Note: the PDK is modified. The flow below ran on IHP SG13G2 with a modified .lib file, in which the cells' delays, pin capacitances and power were randomly rescaled. The results are therefore not those of the original IHP SG13G2. The other PDK files (.lef, .gds, wire RC) are unchanged.

## src/rtl/panel_input_conditioner.sv

```systemverilog
// ---------------------------------------------------------------------------
// panel_input_conditioner
//
// Front-panel conditioning stage that sits in front of the washing machine
// controller. Raw buttons are synchronized, debounced and turned into
// single-cycle press strobes. Selector inputs are synchronized, checked for
// the invalid code 2'b11 and latched while the machine is idle. A start press
// either fires start_pulse directly or runs a delay-start countdown first.
//
// Ports:
//   clk                     system clock
//   reset                   synchronous, active-high reset
//   power_button_raw        raw power push-button (asynchronous, bouncy)
//   start_button_raw        raw start push-button (asynchronous, bouncy)
//   cycle_select_raw        raw 2-bit cycle selector
//   water_level_select_raw  raw 2-bit water-level selector
//   temp_select_raw         raw 2-bit temperature selector
//   spin_speed_select_raw   raw 2-bit spin-speed selector
//   delay_start_raw         delay-start switch level
//   machine_busy            high while the controller runs a cycle
//   power_pulse             one-cycle pulse per accepted power press
//   start_pulse             one-cycle start request to the controller
//   cycle_select            latched, validated cycle selection
//   water_level_select      latched, validated water level
//   temp_select             latched, validated temperature
//   spin_speed_select       latched, validated spin speed
//   delay_pending           high while the delay-start countdown runs
// ---------------------------------------------------------------------------
module panel_input_conditioner #(
    parameter int DEBOUNCE_CYCLES   = 4,
    parameter int DELAY_START_TICKS = 16
) (
    input  logic       clk,
    input  logic       reset,
    input  logic       power_button_raw,
    input  logic       start_button_raw,
    input  logic [1:0] cycle_select_raw,
    input  logic [1:0] water_level_select_raw,
    input  logic [1:0] temp_select_raw,
    input  logic [1:0] spin_speed_select_raw,
    input  logic       delay_start_raw,
    input  logic       machine_busy,
    output logic       power_pulse,
    output logic       start_pulse,
    output logic [1:0] cycle_select,
    output logic [1:0] water_level_select,
    output logic [1:0] temp_select,
    output logic [1:0] spin_speed_select,
    output logic       delay_pending
);

    localparam logic [7:0]  DB_LAST  = 8'(DEBOUNCE_CYCLES - 1);
    localparam logic [15:0] DLY_LOAD = 16'(DELAY_START_TICKS - 1);
    localparam logic [7:0]  SEL_RESET = 8'b01_01_01_01;

    typedef enum logic [1:0] {
        IDLE,
        DELAY,
        FIRE
    } state_t;

    // Button vectors: bit 0 is power, bit 1 is start.
    logic [1:0]      w_btnRaw;
    logic [1:0]      r_btnS1;
    logic [1:0]      r_btnS2;
    logic [1:0]      r_btnDb;
    logic [1:0]      r_btnRise;
    logic [1:0][7:0] r_btnCnt;

    // Selections packed as {cycle, water, temp, spin}.
    logic [7:0] w_selRaw;
    logic [7:0] r_selS1;
    logic [7:0] r_selS2;
    logic [1:0] r_selValid;
    logic [7:0] r_sel;

    logic r_dlyS1;
    logic r_dlyS2;

    state_t      r_state;
    logic [15:0] r_dcnt;
    logic        r_startPulse;
    logic        r_delayPending;

    assign w_btnRaw = {start_button_raw, power_button_raw};
    assign w_selRaw = {cycle_select_raw, water_level_select_raw,
                       temp_select_raw, spin_speed_select_raw};

    // Button synchronizers and debouncers. A new level is only accepted after
    // the synchronized copy has disagreed with the debounced level for
    // DEBOUNCE_CYCLES consecutive cycles; the rise strobe is raised on the
    // same edge that accepts a new high level, so it lines up with db.
    always_ff @(posedge clk) begin
        if (reset) begin
            r_btnS1   <= '0;
            r_btnS2   <= '0;
            r_btnDb   <= '0;
            r_btnRise <= '0;
            r_btnCnt  <= '0;
        end else begin
            r_btnS1 <= w_btnRaw;
            r_btnS2 <= r_btnS1;
            for (int i = 0; i < 2; i++) begin
                r_btnRise[i] <= 1'b0;
                if (r_btnS2[i] == r_btnDb[i]) begin
                    r_btnCnt[i] <= '0;
                end else if (r_btnCnt[i] == DB_LAST) begin
                    r_btnDb[i]   <= r_btnS2[i];
                    r_btnCnt[i]  <= '0;
                    r_btnRise[i] <= r_btnS2[i];
                end else begin
                    r_btnCnt[i] <= r_btnCnt[i] + 8'd1;
                end
            end
        end
    end

    // Selection synchronizer and latch. r_selValid tracks whether real input
    // data has reached the second flop since reset, so the cleared flop
    // contents are never mistaken for a user selection of 2'b00.
    always_ff @(posedge clk) begin
        if (reset) begin
            r_selS1    <= '0;
            r_selS2    <= '0;
            r_selValid <= '0;
            r_sel      <= SEL_RESET;
            r_dlyS1    <= 1'b0;
            r_dlyS2    <= 1'b0;
        end else begin
            r_selS1    <= w_selRaw;
            r_selS2    <= r_selS1;
            r_selValid <= {r_selValid[0], 1'b1};
            r_dlyS1    <= delay_start_raw;
            r_dlyS2    <= r_dlyS1;
            if (!machine_busy && r_selValid[1]) begin
                for (int i = 0; i < 4; i++) begin
                    if (r_selS2[2*i +: 2] != 2'b11) begin
                        r_sel[2*i +: 2] <= r_selS2[2*i +: 2];
                    end
                end
            end
        end
    end

    // Start FSM. start_pulse and delay_pending are set on the edge that enters
    // FIRE / DELAY, so FIRE lasts exactly the one cycle the pulse is high.
    // In DELAY a cancel (either button press or busy) wins over expiry.
    always_ff @(posedge clk) begin
        if (reset) begin
            r_state        <= IDLE;
            r_dcnt         <= '0;
            r_startPulse   <= 1'b0;
            r_delayPending <= 1'b0;
        end else begin
            r_startPulse <= 1'b0;
            case (r_state)
                IDLE: begin
                    if (r_btnRise[1] && !machine_busy) begin
                        if (r_dlyS2) begin
                            r_state        <= DELAY;
                            r_dcnt         <= DLY_LOAD;
                            r_delayPending <= 1'b1;
                        end else begin
                            r_state      <= FIRE;
                            r_startPulse <= 1'b1;
                        end
                    end
                end
                DELAY: begin
                    if (r_btnRise[1] || r_btnRise[0] || machine_busy) begin
                        r_state        <= IDLE;
                        r_delayPending <= 1'b0;
                    end else if (r_dcnt == 16'd0) begin
                        r_state        <= FIRE;
                        r_delayPending <= 1'b0;
                        r_startPulse   <= 1'b1;
                    end else begin
                        r_dcnt <= r_dcnt - 16'd1;
                    end
                end
                FIRE: begin
                    r_state <= IDLE;
                end
                default: begin
                    r_state        <= IDLE;
                    r_delayPending <= 1'b0;
                end
            endcase
        end
    end

    assign power_pulse        = r_btnRise[0];
    assign start_pulse        = r_startPulse;
    assign delay_pending      = r_delayPending;
    assign cycle_select       = r_sel[7:6];
    assign water_level_select = r_sel[5:4];
    assign temp_select        = r_sel[3:2];
    assign spin_speed_select  = r_sel[1:0];

endmodule
```

## config.mk

```make
export PLATFORM = ihp-sg13g2
export DESIGN_NAME = panel_input_conditioner
export DESIGN_NICKNAME = d
export VERILOG_FILES = /design/src/rtl/panel_input_conditioner.sv
export SDC_FILE = /design/constraint.sdc
export NUM_CORES = 1
export LEC_CHECK = 0
export BUFFER_PORTS_ARGS = -buffer_cell sg13g2_buf_2
export CAP_MARGIN = 5
export CORE_AREA = 20 20 162 165
export CTS_CLUSTER_SIZE = 7
export DETAILED_ROUTE_END_ITERATION = 8
export DIE_AREA = 0 0 182 185
export HOLD_SLACK_MARGIN = 0.02
export LIB_FILES = /design/modified/sg13g2_stdcell_typ_1p20V_25C.lib
export MAX_ROUTING_LAYER = Metal4
export PLACE_DENSITY_LB_ADDON = 0.05
export SETUP_SLACK_MARGIN = 0.05
export SLEW_MARGIN = 20
export SYNTH_ARGS = -nofsm -noshare
export SYNTH_HDL_FRONTEND = slang
export SYNTH_SLANG_ARGS = --single-unit
```

## constraint.sdc

```tcl
create_clock -name clk -period 1.52 [get_ports clk]
set_clock_uncertainty 0.2 [all_clocks]
set_input_delay 0.152 -clock clk [delete_from_list [all_inputs] [get_ports clk]]
set_output_delay 0.152 -clock clk [all_outputs]
set_load 0.005 [all_outputs]
```

## ihp-sg13g2_excerpts/config.mk

```make
# From ihp-sg13g2/config.mk (excerpt)
# The design's config.mk overrides what is set with ?=.
export DONT_USE_CELLS += \
sg13g2_lgcp_1 \
sg13g2_sighold \
sg13g2_slgcp_1 \
sg13g2_dfrbp_2
export IO_PLACER_V ?= Metal2
export IO_PLACER_H ?= Metal3
export MIN_ROUTING_LAYER    ?= Metal2
export MAX_ROUTING_LAYER    ?= Metal5
```

## ihp-sg13g2_excerpts/tech.lef

```lef
# From ihp-sg13g2/lef/sg13g2_tech.lef (excerpt)
LAYER Metal2
  TYPE ROUTING ;
  DIRECTION VERTICAL ;
  PITCH 0.48 ;
  WIDTH 0.20 ;
END Metal2
LAYER Metal3
  TYPE ROUTING ;
  DIRECTION HORIZONTAL ;
  PITCH 0.42 ;
  WIDTH 0.20 ;
END Metal3
LAYER Metal4
  TYPE ROUTING ;
  DIRECTION VERTICAL ;
  PITCH 0.48 ;
  WIDTH 0.20 ;
END Metal4
LAYER Metal5
  TYPE ROUTING ;
  DIRECTION HORIZONTAL ;
  PITCH 0.42 ;
  WIDTH 0.20 ;
END Metal5
# From ihp-sg13g2/lef/sg13g2_stdcell.lef (excerpt)
SITE CoreSite
  CLASS CORE ;
  SIZE 0.48 BY 3.78 ;
END CoreSite
```

## ihp-sg13g2_excerpts/setRC.tcl

```tcl
# From ihp-sg13g2/setRC.tcl (excerpt)
# kohm/um and pF/um, for estimates until the routed wires are extracted.
set_layer_rc -layer Metal2 -resistance 2.53519E-03 -capacitance 1.69121E-04
set_layer_rc -layer Metal3 -resistance 1.54329E-03 -capacitance 1.82832E-04
set_layer_rc -layer Metal4 -resistance 6.31424E-04 -capacitance 1.66454E-04
set_layer_rc -layer Metal5 -resistance 6.84051E-04 -capacitance 8.57431E-05
set_wire_rc -signal -resistance 2.07259E-03 -capacitance 1.73072E-04
set_wire_rc -clock -resistance 2.48603E-03 -capacitance 1.44812E-04
```

## ihp-sg13g2_excerpts/modified/cells.lib

```liberty
/* modified .lib (not the original values) */
/* An excerpt, not the whole library; the values are the modified ones that the flow read. It holds,
   for a selection of cell families, the type with the most total area after synthesis of the first
   run. It also covers part of the worst setup path after layout of the first run. Delay tables are
   given for some arcs of that path, cut to the rows and columns near its slews and loads. Of an
   arc's conditions, only those that set its delay on the path are kept. Further tables are
   examples, with their first few index points only. Other cells, attributes and tables are omitted.
   */
/* /design/modified/sg13g2_stdcell_typ_1p20V_25C.lib (modified) */
library (sg13g2_stdcell_typ_1p20V_25C) {
  delay_model : table_lookup;
  capacitive_load_unit (1,pf);
  leakage_power_unit : "1pW";
  time_unit : "1ns";
  voltage_unit : "1V";
  input_threshold_pct_fall : 50;
  input_threshold_pct_rise : 50;
  nom_voltage : 1.2;
  output_threshold_pct_fall : 50;
  output_threshold_pct_rise : 50;
  slew_lower_threshold_pct_fall : 20;
  slew_lower_threshold_pct_rise : 20;
  slew_upper_threshold_pct_fall : 80;
  slew_upper_threshold_pct_rise : 80;
  power_lut_template (POWER_7x7ds1) {
    variable_1 : input_transition_time;
    variable_2 : total_output_net_capacitance;
  }
  lu_table_template (TIMING_DELAY_7x7ds1) {
    variable_1 : input_net_transition;
    variable_2 : total_output_net_capacitance;
  }
  power_lut_template (passive_POWER_7x1ds1) {
    variable_1 : input_transition_time;
  }
  cell (sg13g2_a21oi_1) {
    area : 9.072;
    cell_leakage_power : 88.1473;
    pin (Y) {
      direction : "output";
      function : "!((A1*A2)+B1)";
      max_capacitance : 0.3;
    }
    pin (A1) {
      direction : "input";
      capacitance : 0.00358656;
    }
    pin (A2) {
      direction : "input";
      capacitance : 0.00362889;
    }
    pin (B1) {
      direction : "input";
      capacitance : 0.00342517;
    }
  }
  cell (sg13g2_a21oi_2) {
    area : 14.5152;
    pin (Y) {
      direction : "output";
      function : "!((A1*A2)+B1)";
      max_capacitance : 0.6;
      timing () {
        related_pin : "B1";
        timing_sense : negative_unate;
        timing_type : combinational;
        when : "(A1 * !A2)";
        cell_rise (TIMING_DELAY_7x7ds1) {
          index_1 ("0.0186, 0.0966, 0.174");
          index_2 ("0.001, 0.0468");
          values ( \
            "0.0381892, 0.168338", \
            "0.0627516, 0.201812", \
            "0.0771105, 0.234018" \
          );
        }
      }
    }
    pin (A1) {
      direction : "input";
      capacitance : 0.00691752;
    }
    pin (A2) {
      direction : "input";
      capacitance : 0.00723553;
    }
    pin (B1) {
      direction : "input";
      capacitance : 0.00671173;
    }
  }
  cell (sg13g2_and2_1) {
    area : 9.072;
    cell_leakage_power : 88.0704;
    pin (X) {
      direction : "output";
      function : "(A*B)";
      max_capacitance : 0.3;
      timing () {
        related_pin : "A";
        timing_sense : positive_unate;
        timing_type : combinational;
        cell_rise (TIMING_DELAY_7x7ds1) {
          index_1 ("0.0186, 0.0966");
          index_2 ("0.001, 0.0234");
          values ( \
            "0.0676235, 0.137784", \
            "0.100457, 0.17161" \
          );
        }
      }
    }
    pin (A) {
      direction : "input";
      capacitance : 0.00282224;
    }
    pin (B) {
      direction : "input";
      capacitance : 0.00281509;
    }
  }
  cell (sg13g2_buf_4) {
    area : 14.5152;
    cell_leakage_power : 165.303;
    pin (X) {
      direction : "output";
      function : "A";
      max_capacitance : 1.2;
    }
    pin (A) {
      direction : "input";
      capacitance : 0.00329491;
    }
  }
  cell (sg13g2_buf_8) {
    area : 23.5872;
    pin (X) {
      direction : "output";
      function : "A";
      max_capacitance : 2.4;
      timing () {
        related_pin : "A";
        timing_sense : positive_unate;
        timing_type : combinational;
        cell_fall (TIMING_DELAY_7x7ds1) {
          index_1 ("0.0186, 0.0966, 0.174");
          index_2 ("0.001, 0.1872");
          values ( \
            "0.0567367, 0.115726", \
            "0.0901782, 0.150256", \
            "0.112443, 0.174469" \
          );
        }
      }
    }
    pin (A) {
      direction : "input";
      capacitance : 0.00762354;
    }
  }
  cell (sg13g2_dfrbpq_1) {
    area : 48.9888;
    cell_leakage_power : 306.31;
    pin (Q) {
      direction : "output";
      function : "IQ";
      max_capacitance : 0.3;
      timing () {
        related_pin : "CLK";
        timing_sense : non_unate;
        timing_type : rising_edge;
        cell_fall (TIMING_DELAY_7x7ds1) {
          index_1 ("0.0186, 0.0966");
          index_2 ("0.001, 0.0234");
          values ( \
            "0.152742, 0.207027", \
            "0.189975, 0.244384" \
          );
        }
      }
    }
    pin (CLK) {
      direction : "input";
      capacitance : 0.00310204;
      internal_power () {
        rise_power (passive_POWER_7x1ds1) {
          index_1 ("0.0186, 0.0966, 0.174");
          values ( \
            "0.0162388, 0.0156709, 0.0157097" \
          );
        }
      }
    }
    pin (D) {
      direction : "input";
      capacitance : 0.00158997;
    }
    pin (RESET_B) {
      direction : "input";
      capacitance : 0.00569706;
    }
    ff (IQ,IQN) {
      clear : "RESET_B'";
      clocked_on : "CLK";
      next_state : "D";
    }
  }
  cell (sg13g2_inv_1) {
    area : 5.4432;
    cell_leakage_power : 39.692;
    pin (Y) {
      direction : "output";
      function : "!(A)";
      max_capacitance : 0.3;
      timing () {
        related_pin : "A";
        timing_sense : negative_unate;
        timing_type : combinational;
        cell_rise (TIMING_DELAY_7x7ds1) {
          index_1 ("0.0186, 0.0966");
          index_2 ("0.001, 0.0234, 0.039");
          values ( \
            "0.0324922, 0.134137, 0.202456", \
            "0.0629368, 0.201259, 0.2723" \
          );
        }
      }
    }
    pin (A) {
      direction : "input";
      capacitance : 0.00272408;
    }
  }
  cell (sg13g2_mux2_1) {
    area : 18.144;
    cell_leakage_power : 150.267;
    pin (X) {
      direction : "output";
      function : "(!S*A0)+(S*A1)";
      max_capacitance : 0.3;
      timing () {
        related_pin : "S";
        timing_sense : negative_unate;
        timing_type : combinational;
        when : "(A0 * !A1)";
        cell_fall (TIMING_DELAY_7x7ds1) {
          index_1 ("0.0966, 0.174, 0.3294");
          index_2 ("0.001, 0.0234");
          values ( \
            "0.257988, 0.356995", \
            "0.289899, 0.38873", \
            "0.335673, 0.434644" \
          );
        }
      }
    }
    pin (A0) {
      direction : "input";
      capacitance : 0.00291958;
    }
    pin (A1) {
      direction : "input";
      capacitance : 0.00302884;
    }
    pin (S) {
      direction : "input";
      capacitance : 0.00530283;
    }
  }
  cell (sg13g2_nand2b_2) {
    area : 14.5152;
    pin (Y) {
      direction : "output";
      function : "!(!A_N*B)";
      max_capacitance : 0.6;
      timing () {
        related_pin : "A_N";
        timing_sense : positive_unate;
        timing_type : combinational;
        cell_fall (TIMING_DELAY_7x7ds1) {
          index_1 ("0.0186, 0.0966");
          index_2 ("0.001, 0.0468");
          values ( \
            "0.0901086, 0.201409", \
            "0.130954, 0.242495" \
          );
        }
      }
    }
    pin (A_N) {
      direction : "input";
      capacitance : 0.00257363;
    }
    pin (B) {
      direction : "input";
      capacitance : 0.00657032;
    }
  }
  cell (sg13g2_nand3_1) {
    area : 9.072;
    cell_leakage_power : 82.8256;
    pin (Y) {
      direction : "output";
      function : "!(A*B*C)";
      max_capacitance : 0.3;
      internal_power () {
        related_pin : "C";
        rise_power (POWER_7x7ds1) {
          index_1 ("0.0186, 0.0966, 0.174");
          index_2 ("0.001, 0.0234, 0.039");
          values ( \
            "0.00367882, 0.00369747, 0.0036355", \
            "0.00334672, 0.00353057, 0.0035215", \
            "0.0034404, 0.00344235, 0.00349207" \
          );
        }
      }
    }
    pin (A) {
      direction : "input";
      capacitance : 0.00336933;
    }
    pin (B) {
      direction : "input";
      capacitance : 0.0035211;
    }
    pin (C) {
      direction : "input";
      capacitance : 0.00348563;
    }
  }
  cell (sg13g2_nor2_1) {
    area : 7.2576;
    cell_leakage_power : 72.1434;
    pin (Y) {
      direction : "output";
      function : "!(A+B)";
      max_capacitance : 0.3;
      timing () {
        related_pin : "A";
        timing_sense : negative_unate;
        timing_type : combinational;
        cell_rise (TIMING_DELAY_7x7ds1) {
          index_1 ("0.0186, 0.0966, 0.174");
          index_2 ("0.001, 0.0234");
          values ( \
            "0.0419479, 0.172917", \
            "0.0656106, 0.20404", \
            "0.078468, 0.231196" \
          );
        }
      }
      internal_power () {
        related_pin : "B";
        rise_power (POWER_7x7ds1) {
          index_1 ("0.0186, 0.0966");
          index_2 ("0.001, 0.0234");
          values ( \
            "0.00319907, 0.00379743", \
            "0.00307961, 0.00343467" \
          );
        }
      }
    }
    pin (A) {
      direction : "input";
      capacitance : 0.00297987;
    }
    pin (B) {
      direction : "input";
      capacitance : 0.00286068;
    }
  }
  cell (sg13g2_o21ai_1) {
    area : 9.072;
    cell_leakage_power : 77.2504;
    pin (Y) {
      direction : "output";
      function : "!((A1+A2)*B1)";
      max_capacitance : 0.3;
      timing () {
        related_pin : "A1";
        timing_sense : negative_unate;
        timing_type : combinational;
        cell_rise (TIMING_DELAY_7x7ds1) {
          index_1 ("0.0186, 0.0966");
          index_2 ("0.001, 0.0234, 0.039");
          values ( \
            "0.0755309, 0.252699, 0.374012", \
            "0.107744, 0.289316, 0.410949" \
          );
        }
      }
    }
    pin (A1) {
      direction : "input";
      capacitance : 0.00306811;
    }
    pin (A2) {
      direction : "input";
      capacitance : 0.00303995;
    }
    pin (B1) {
      direction : "input";
      capacitance : 0.00292076;
    }
  }
  cell (sg13g2_or4_1) {
    area : 14.5152;
    cell_leakage_power : 114.18;
    pin (X) {
      direction : "output";
      function : "(A+B+C+D)";
      max_capacitance : 0.3;
      timing () {
        related_pin : "D";
        timing_sense : positive_unate;
        timing_type : combinational;
        cell_fall (TIMING_DELAY_7x7ds1) {
          index_1 ("0.0186, 0.0966, 0.174");
          index_2 ("0.001, 0.0234");
          values ( \
            "0.234997, 0.379823", \
            "0.278182, 0.423599", \
            "0.318215, 0.464298" \
          );
        }
      }
    }
    pin (A) {
      direction : "input";
      capacitance : 0.00318306;
    }
    pin (B) {
      direction : "input";
      capacitance : 0.00307149;
    }
    pin (C) {
      direction : "input";
      capacitance : 0.0030312;
    }
    pin (D) {
      direction : "input";
      capacitance : 0.00293022;
    }
  }
  cell (sg13g2_tiehi) {
    area : 7.2576;
    cell_leakage_power : 27.8717;
    pin (L_HI) {
      direction : "output";
      function : "1";
    }
  }
  cell (sg13g2_xor2_1) {
    area : 14.5152;
    cell_leakage_power : 170.032;
    pin (X) {
      direction : "output";
      function : "(A^B)";
      max_capacitance : 0.3;
      timing () {
        related_pin : "A";
        timing_sense : non_unate;
        timing_type : combinational;
        cell_rise (TIMING_DELAY_7x7ds1) {
          index_1 ("0.0186, 0.0966, 0.174");
          index_2 ("0.001, 0.0234");
          values ( \
            "0.0516791, 0.167787", \
            "0.0768588, 0.196915", \
            "0.092268, 0.221434" \
          );
        }
      }
    }
    pin (A) {
      direction : "input";
      capacitance : 0.00511329;
    }
    pin (B) {
      direction : "input";
      capacitance : 0.00457069;
    }
  }
}
```

The following results are with the modified .lib, not the original.
# Use of the excerpt's cells after synthesis of the first run
[synth_cells_by_type]
columns = ["lib_cell", "n", "area_um2"]
rows = [
  ["dfrbpq_1", 72, 3527.2],
  ["nor2_1", 43, 312.1],
  ["nand3_1", 16, 145.2],
  ["o21ai_1", 16, 145.2],
  ["xor2_1", 9, 130.6],
  ["a21oi_1", 12, 108.9],
  ["buf_4", 5, 72.6],
  ["inv_1", 11, 59.9],
  ["mux2_1", 3, 54.4],
  ["and2_1", 5, 45.4],
  ["or4_1", 3, 43.5],
  ["buf_8", 1, 23.6],
  ["a21oi_2", 1, 14.5],
  ["nand2b_2", 1, 14.5],
  ["tiehi", 1, 7.3],
  ["types not in the excerpt (18)", 106, 1039.6],
  ["all cells", 305, 5744.4],
]

# Slew, load and delay along the final worst setup path of the first run
# With extracted wires. A load is pins plus wire; the timer also models wire resistance, so a delay can differ from the table's value at that load.
[layout_path_start]
kind = "register to register"
launch_clk_at_ns = 0.2423
[layout_path_arcs]
columns = ["lib_cell", "arc", "edge_in_out", "input_wire_delay_ns", "in_slew_ns", "load_cap_pF", "cell_delay_ns", "out_arrival_ns"]
rows = [
  ["dfrbpq_1", "CLK -> Q", "rise -> fall", 0.0000, 0.0238, 0.0057, 0.1666, 0.4088],
  ["nand2b_2", "A_N -> Y", "fall -> fall", 0.0000, 0.0267, 0.0066, 0.1078, 0.5167],
  ["or4_1", "D -> X", "fall -> fall", 0.0000, 0.0409, 0.0078, 0.2913, 0.8080],
  ["buf_8", "A -> X", "fall -> fall", 0.0000, 0.0925, 0.0386, 0.1004, 0.9085],
  ["a21oi_2", "B1 -> Y", "fall -> rise", 0.0003, 0.0281, 0.0314, 0.1279, 1.0367],
  ["mux2_1", "S -> X", "rise -> fall", 0.0007, 0.1436, 0.0036, 0.2888, 1.3262],
  ["o21ai_1", "A1 -> Y", "fall -> rise", 0.0000, 0.0568, 0.0022, 0.1008, 1.4271],
]
[layout_path_end]
arrival_time_ns = 1.4271
t_required_ns = 1.4357
path_slack_ns = 0.0086

The following results are with the modified .lib, not the original.
==> results of run 1 <==
## layout by cell type (no fill, tap or decap), types with 11 or more instances in the layout
master | Yosys | final
a21oi_1 | 12 | 12
buf_1 | 7 | 42
buf_16 | 0 | 16
buf_2 | 0 | 33
dfrbpq_1 | 72 | 70
dlygate4sd3_1 | 0 | 12
inv_1 | 11 | 11
nand2_1 | 16 | 15
nand3_1 | 16 | 16
nor2_1 | 43 | 43
nor2b_1 | 27 | 27
nor3_1 | 18 | 15
o21ai_1 | 16 | 16
tiehi | 1 | 72
## power groups by stage
| stage | clock network (uW) | registers [uW] | logic (uW) |
|---|---|---|---|
| 6_report | 3500 | 3830 | 144 |
| 5_1_grt | 3640 | 3830 | 160 |
| 4_1_cts | 3560 | 3830 | 145 |
| 3_5_place_dp | 0 | 3850 | 115 |
| 3_3_place_gp | 0 | 3850 | 115 |
| 2_1_floorplan | 0 | 3850 | 76.9 |
## cell usage after synthesis, drive strengths merged
cell	instances	share of area, %
a21o	1	0.22
a21oi	13	2.1
a221oi	2	0.51
a22oi	1	0.19
and2	5	0.79
and3	2	0.44
buf	13	2.6
dfrbpq	72	61
inv	11	1.0
mux2	3	0.95
nand2	16	2.0
nand2b	2	0.41
nand3	16	2.5
nand3b	2	0.44
nand4	6	1.1
nor2	43	5.4
nor2b	27	4.3
nor3	19	3.1
nor4	9	1.9
o21ai	16	2.5
or2	5	0.82
or3	1	0.22
or4	3	0.76
tiehi	1	0.13
xnor2	7	1.8
xor2	9	2.3
## state kept, by name, summed over array words and instances (netlist names), 2 cells and up
register and flops:
r_state 2, r_btnRise 2, r_selValid 2, r_selS1 8, r_btnS1 2, r_sel 8, r_btnS2 2, r_dcnt 16
r_btnCnt 16, r_btnDb 2, r_selS2 8
## routing by layer
layer   track usage, %  up-vias  part of all wire (%)
Metal5               -        -                     0
Metal2            9.89      975                    58
Metal3            6.32       14                    42
Metal4               0        0                  0.44
Metal1               -     1362                     -
## final cells by class
type,count,area [um^2],share of cell area (%)
Inverter,11,59.9,0.755
Tie cell,72,523,6.59
Clock buffer,25,865,10.9
Multi-Input combinational cell,208,2060,26.0
Sequential cell,72,3530,44.5
Timing Repair Buffer,91,885,11.2
## logic make-up (layout without fill, tap and decap cells)
| group | count (synthesis) | in the layout |
|---|---|---|
| AOI/OAI and AO/OA | 33 | 33 |
| xor gates and xnor gates | 16 | 16 |
| buffers and inverters | 24 | 127 |
| DFF | 72 | 72 |
| muxes | 3 | 3 |
| other | 1 | 72 |
| and+or+nand+nor | 156 | 156 |
## timing repair
item                                    4_1_cts  5_1_grt
endpoints found under the hold margin        12        0
hold buffers                                 12        0
gates resized for setup                       5       18
endpoints found under the setup margin        7       16
pin swaps                                     4       19
setup buffers                                 6       12
## worst max-delay path, cell delays in order, from the launching register on
cell and delay (ns):
dfrbpq_1 0.17, nand2b_2 0.11, or4_1 0.29, buf_8 0.10, a21oi_2 0.13, mux2_1 0.29
o21ai_1 0.10
## worst max path at each step
stage	startpoint	endpoint	cells after the start
2_1_floorplan	r_state[1]$_SDFFE_PP0P_	r_dcnt[12]$_SDFFE_PP0P_	6
3_3_place_gp	machine_busy	r_dcnt[12]$_SDFFE_PP0P_	6
3_5_place_dp	machine_busy	r_dcnt[12]$_SDFFE_PP0P_	6
4_1_cts	r_state[1]$_SDFFE_PP0P_	r_dcnt[7]$_SDFFE_PP0P_	6
5_1_grt	r_dcnt[9]$_SDFFE_PP0P_	r_dcnt[13]$_SDFFE_PP0P_	6
6_report	r_state[1]$_SDFFE_PP0P_	r_dcnt[7]$_SDFFE_PP0P_	6
## through the flow
step / power, uW / worst slack (ns)
finish: 7470 / 0.00858
floorplan: 3930 / 0.0511
detailed placement: 3970 / -0.00729
global route: 7620 / -0.0638
global placement: 3970 / 0.000892
CTS: 7530 / 0.0225
==> out/metrics.csv, run 1 <==
stage,metric,value,unit
die,Die Height,185,um
timing,Setup Viol. Count Final,0,
logic_synthesis,register area share after synthesis,61.4,%
power_and_ir_drop,Clk pwr share,46.9,%
power_and_ir_drop,Switching Share,9.78,%
setup_path,critical path class,reg2reg,
clocking,CTS root buf,buf_8,
timing,max-fanout violation count,1,
setup_path,"Req. time, crit path",1.44,ns
logic_synthesis,XOR/XNOR Fraction of Synth Area,4.04,%
place,placed cells,428,
timing,hold_ws,0.0530,ns
setup_path,reg2reg setup slack,0.009,ns
setup_path,critical path arrival,1.43,ns
final_layout,Syn-to-layout area delta,38.0,%
run,Max Cap Viol,0,
power_and_ir_drop,Gate power share,1.9,%
clocking,Max Root-Sink Buffers,2,
power_and_ir_drop,worst vdd ir,33.2,mV
final_layout,Final Cell Area,7930,um^2
detailed_routing,post-route ant nets,0,
logic_synthesis,post-synth cell types,33,
global_route,largest net degree at the start of global routing,17,
timing,minimum clock period after layout,1.51,ns
worst_hold_path,Hold/Removal Path Class,reg2reg,
detailed_routing,wire length on Metal4,41,um
clocking,"Clk Latency, worst-skew pair",0.24,ns
global_route,grt ovf,0,
power_and_ir_drop,cell area power density,942,nW/um^2
logic_synthesis,Mapped Cells,305,
final_layout,final core utilization,40.0,%
global_route,first-pass GRT wire length,14.6,mm
global_route,GRT Overall Usage,5.49,%
global_route,initial antenna violation count,0,
global_route,vias in the first global route,2424,
detailed_routing,DR vias,2351,
detailed_routing,via density per instance,4.91,
detailed_routing,DRC Markers,0,
die,Initial Util,29.0,%
timing,maximum clock frequency,0.662,GHz
final_layout,Nets,487,
detailed_routing,total wire length after detailed routing,9.26,mm
timing,final hold violations,0,
final_layout,share of cells above drive strength 1,16.5,%
setup_path,reg2reg path depth,6,
logic_synthesis,largest family of logic cells by synthesized area,simple AND/OR/NAND/NOR gates,
timing,Worst slew margin,85.6,%
clocking,CTS H-Tree Depth,4,
clocking,TritonCTS clock tree,built,
place,number of port buffers,24,
timing,unrepaired setup endpoints after global routing,true,
setup_path,worst reg2reg path endpoint,r_dcnt[7]$_SDFFE_PP0P_,
logic_synthesis,simple-gate area share of the yosys netlist,24.3,%
setup_path,FF-to-FF Start,r_state[1]$_SDFFE_PP0P_,
die,die width,182,um
worst_hold_path,Min-Delay Path Depth,1,
detailed_routing,drt first-iter violations,77,
status,failing checks,max-fanout violations,
logic_synthesis,Mapped Area,5740,um^2
setup_path,nature of the critical path endpoint,flop,
logic_synthesis,post-synthesis compound-gate area fraction,5.59,%
setup_path,crit path max fanout,7,
die,Tap Cells,0,
clocking,CTS buffer count,17,
timing,fin. max-slew vios,0,
logic_synthesis,mean area per synthesized cell,18.8,um^2
final_layout,final std cells w/o fill,479,
place,DP HPWL,6.48,mm
detailed_routing,wl on Metal2,5.34,mm
logic_synthesis,Yosys warning count,1,
power_and_ir_drop,Cell Int Power,6740,uW
power_and_ir_drop,P_sw,731,uW
die,num ports,25,
place,"Cell Area, Placed",6640,um^2
place,RePlAce Congestion,0.601,
die,Core Box Area,19800,um^2
final_layout,Filler cells,1241,
final_layout,# diodes,0,
detailed_routing,WL Metal3,3.87,mm
die,Site Rows,37,
power_and_ir_drop,Seq pwr share,51.2,%
timing,Setup TNS,0,ns
detailed_routing,TritonRoute pass-1 iters,4,
detailed_routing,Avg WL per Cell,19.3,um
logic_synthesis,Synth Register Bits,72,
power_and_ir_drop,Leakage Power,0.392,uW
worst_hold_path,hold_sp,r_selS1[5]$_SDFF_PP0_,
timing,Worst Max-Slew Pin Slew,0.360,ns
setup_path,Worst setup SP type,flop,
status,status,"complete, but fails checks",
clocking,Clock Sinks,72,
worst_hold_path,hold path endpoint,r_selS2[5]$_SDFF_PP0_,
logic_synthesis,post-synthesis mux area share,0.948,%
timing,final worst-path cycle share,99.4,%
clocking,Clock Pin Slew Worst Setup and Hold Paths,0.02,ns
die,DIE AREA,33700,um^2
Power figures use the tool's default switching activity.
==> run 2: changes to the inputs <==
Settings changed: CORE_AREA 20 20 162 165 to 20 20 160 163, DIE_AREA 0 0 182 185 to 0 0 180 183.
The following results are with the modified .lib, not the original.
==> run 2 against run 1 <==
The flow finishes with violations (max-fanout violations, negative setup slack). Count of clock-buffer cells in the layout stayed put. Sequential share of layout area fell by 0.22 points. Sequential cell count did not move. Highest routed layer unchanged. Total power barely moved. First-iteration DRC count is 2.6% higher. Largest cell class unchanged.
==> out/metrics.csv, run 2 (synthesized netlist as in run 1, its figures left out) <==
stage,metric,value,unit,change
setup_path,FF-to-FF Start,r_state[1]$_SDFFE_PP0P_,,unchanged
final_layout,most frequent cells in the layout,"tiehi (72), dfrbpq_1 (68), buf_1 (45), nor2_1 (43), buf_2 (30)",,"was tiehi (72), dfrbpq_1 (70), nor2_1 (43), buf_1 (42), buf_2 (33)"
place,number of port buffers,24,,unchanged
die,Initial Util,29.4,%,was 29.0%
final_layout,Nets,489,,was 487
timing,Worst slew margin,90.5,%,was 85.6%
timing,Setup Viol. Count Final,1,,was 0
power_and_ir_drop,cell area power density,937,nW/um^2,was 942 nW/um^2
place,DP HPWL,6.57,mm,was 6.48 mm
setup_path,reg2reg setup slack,-0.01,ns,was 0.009 ns
status,status,"complete, but fails checks",,unchanged
power_and_ir_drop,Leakage Power,0.382,uW,was 0.392 uW
detailed_routing,total wire length after detailed routing,9.25,mm,was 9.26 mm
timing,final hold violations,0,,unchanged
setup_path,reg2reg path depth,7,,was 6
die,Tap Cells,0,,unchanged
clocking,CTS H-Tree Depth,4,,unchanged
status,failing checks,"max-fanout violations, negative setup slack",,was max-fanout violations
detailed_routing,DRC Markers,0,,unchanged
detailed_routing,post-route ant nets,0,,unchanged
clocking,TritonCTS clock tree,built,,unchanged
die,die width,180,um,was 182 um
final_layout,"most common cell after layout, fill and taps aside",tiehi,,unchanged
place,"Cell Area, Placed",6690,um^2,was 6640 um^2
global_route,initial antenna violation count,0,,unchanged
global_route,grt ovf,0,,unchanged
global_route,vias in the first global route,2466,,was 2424
setup_path,Worst Setup EP,r_dcnt[12]$_SDFFE_PP0P_,,was r_dcnt[7]$_SDFFE_PP0P_
final_layout,Final Cell Area,7980,um^2,was 7930 um^2
timing,Worst Max-Slew Pin Slew,0.238,ns,was 0.360 ns
die,Die Height,183,um,was 185 um
global_route,GRT Overall Usage,5.66,%,was 5.49%
timing,maximum clock frequency,0.653,GHz,was 0.662 GHz
clocking,"Clk Latency, worst-skew pair",0.25,ns,was 0.24 ns
final_layout,Syn-to-layout area delta,38.9,%,was 38.0%
final_layout,share of cells above drive strength 1,16.2,%,was 16.5%
power_and_ir_drop,worst vdd ir,8.15,mV,was 33.2 mV
timing,unrepaired setup endpoints after global routing,true,,unchanged
setup_path,Worst setup SP type,flop,,unchanged
global_route,largest net degree at the start of global routing,17,,unchanged
die,Site Rows,37,,unchanged
clocking,Clock Sinks,72,,unchanged
run,Max Cap Viol,0,,unchanged
timing,max-fanout violation count,1,,unchanged
setup_path,critical path arrival,1.45,ns,was 1.43 ns
final_layout,Regs by FF count,"r_btnCnt x16, r_dcnt x16",,unchanged
setup_path,worst reg2reg path endpoint,r_dcnt[12]$_SDFFE_PP0P_,,was r_dcnt[7]$_SDFFE_PP0P_
timing,final worst-path cycle share,101,%,was 99.4%
clocking,Max Root-Sink Buffers,2,,unchanged
timing,setup ws final,-0.0114,ns,was 0.00858 ns
setup_path,"Req. time, crit path",1.44,ns,about the same
timing,minimum clock period after layout,1.53,ns,was 1.51 ns
clocking,CTS buffer count,17,,unchanged
final_layout,# diodes,0,,unchanged
die,DIE AREA,32900,um^2,was 33700 um^2
timing,fin. max-slew vios,0,,unchanged
detailed_routing,TritonRoute pass-1 iters,4,,unchanged
worst_hold_path,Hold/Removal Path Class,reg2reg,,unchanged
detailed_routing,drt first-iter violations,79,,was 77
detailed_routing,via density per instance,4.93,,was 4.91
detailed_routing,DR vias,2369,,was 2351
die,num ports,25,,unchanged
place,DP Worst Slack,-0.00158,ns,was -0.00729 ns
die,Core Box Area,19500,um^2,was 19800 um^2
detailed_routing,Avg WL per Cell,19.2,um,was 19.3 um
clocking,CTS root buf,buf_8,,unchanged
global_route,first-pass GRT wire length,15.0,mm,was 14.6 mm
setup_path,critical path class,reg2reg,,unchanged
place,RePlAce Congestion,0.611,,was 0.601
clocking,Clock Pin Slew Worst Setup and Hold Paths,0.02,ns,about the same
setup_path,crit path max fanout,5,,was 7
setup_path,crit path from,r_state[1]$_SDFFE_PP0P_,,unchanged
setup_path,nature of the critical path endpoint,flop,,unchanged
==> run 2: layout make-up <==
| type | count | area, um^2 |
|---|---|---|
| flip-flops and latches | 72 | 3530 |
| inverters | 11 | 59.9 |
| fillers | 1224 | 11600 |
| multi-input cells | 208 | 2070 |
| tie cells | 72 | 523 |
| repair buffers | 93 | 927 |
| clock buffers | 25 | 865 |
==> run 2: what timing repair did <==
| action | in CTS | in global routing |
|---|---|---|
| endpoints found under the hold margin | 13 | 0 |
| gates resized for setup | 10 | 11 |
| setup buffers | 5 | 8 |
| setup endpoints to repair | 13 | 17 |
| hold buffers | 12 | 0 |
| pin swaps | 5 | 19 |
==> run 2: worst max-delay path, stage by stage, from the launching register on <==
cell and delay, ns:
dfrbpq_1 0.17, nand2b_2 0.11, or4_1 0.27, buf_4 0.10, buf_1 0.06, nor4_2 0.16
mux2_1 0.29, nor2_1 0.06
==> run 2: per-layer routing <==
metal   track usage, %  routed length (um)  vias up
Metal4               0                 104        0
Metal1               -                   -     1368
Metal3            6.25                3950       21
Metal5               -                   0        -
Metal2            10.5                5190      980
==> run 2: worst min-delay path by stage <==
stage                                     start                      end  slack (ns)  cells after the start
after floorplan                power_button_raw    r_btnS1[0]$_SDFF_PP0_        0.04                      1
after global placement    r_selS1[7]$_SDFF_PP0_    r_selS2[7]$_SDFF_PP0_        0.05                      1
after detailed placement  r_selS1[5]$_SDFF_PP0_    r_selS2[5]$_SDFF_PP0_        0.05                      1
after CTS                          machine_busy  r_state[1]$_SDFFE_PP0P_        0.03                      5
after global routing      r_selS1[2]$_SDFF_PP0_    r_selS2[2]$_SDFF_PP0_        0.06                      1
final                     r_selS1[5]$_SDFF_PP0_    r_selS2[5]$_SDFF_PP0_        0.05                      1
==> run 2: through the flow <==
step                      setup TNS, ns  std cells  hold slack [ns]  util [%]  power (uW)
after floorplan                       0        376           0.0423         -        3930
after global placement                0        432           0.0457      34.3        3970
after detailed placement       -0.00225        432           0.0474      34.3        3970
after CTS                             0        474           0.0288      40.2        7540
after global routing             -0.402        481           0.0606      40.8        7640
final                           -0.0114        481           0.0532      40.8        7470
==> run 2: power by group <==
part	total, uW	switching, uW	internal [uW]
Sequential	3830	8.27	3820
Combinational	144	59.9	83.7
Clock	3500	661	2840
Total	7470	730	6740
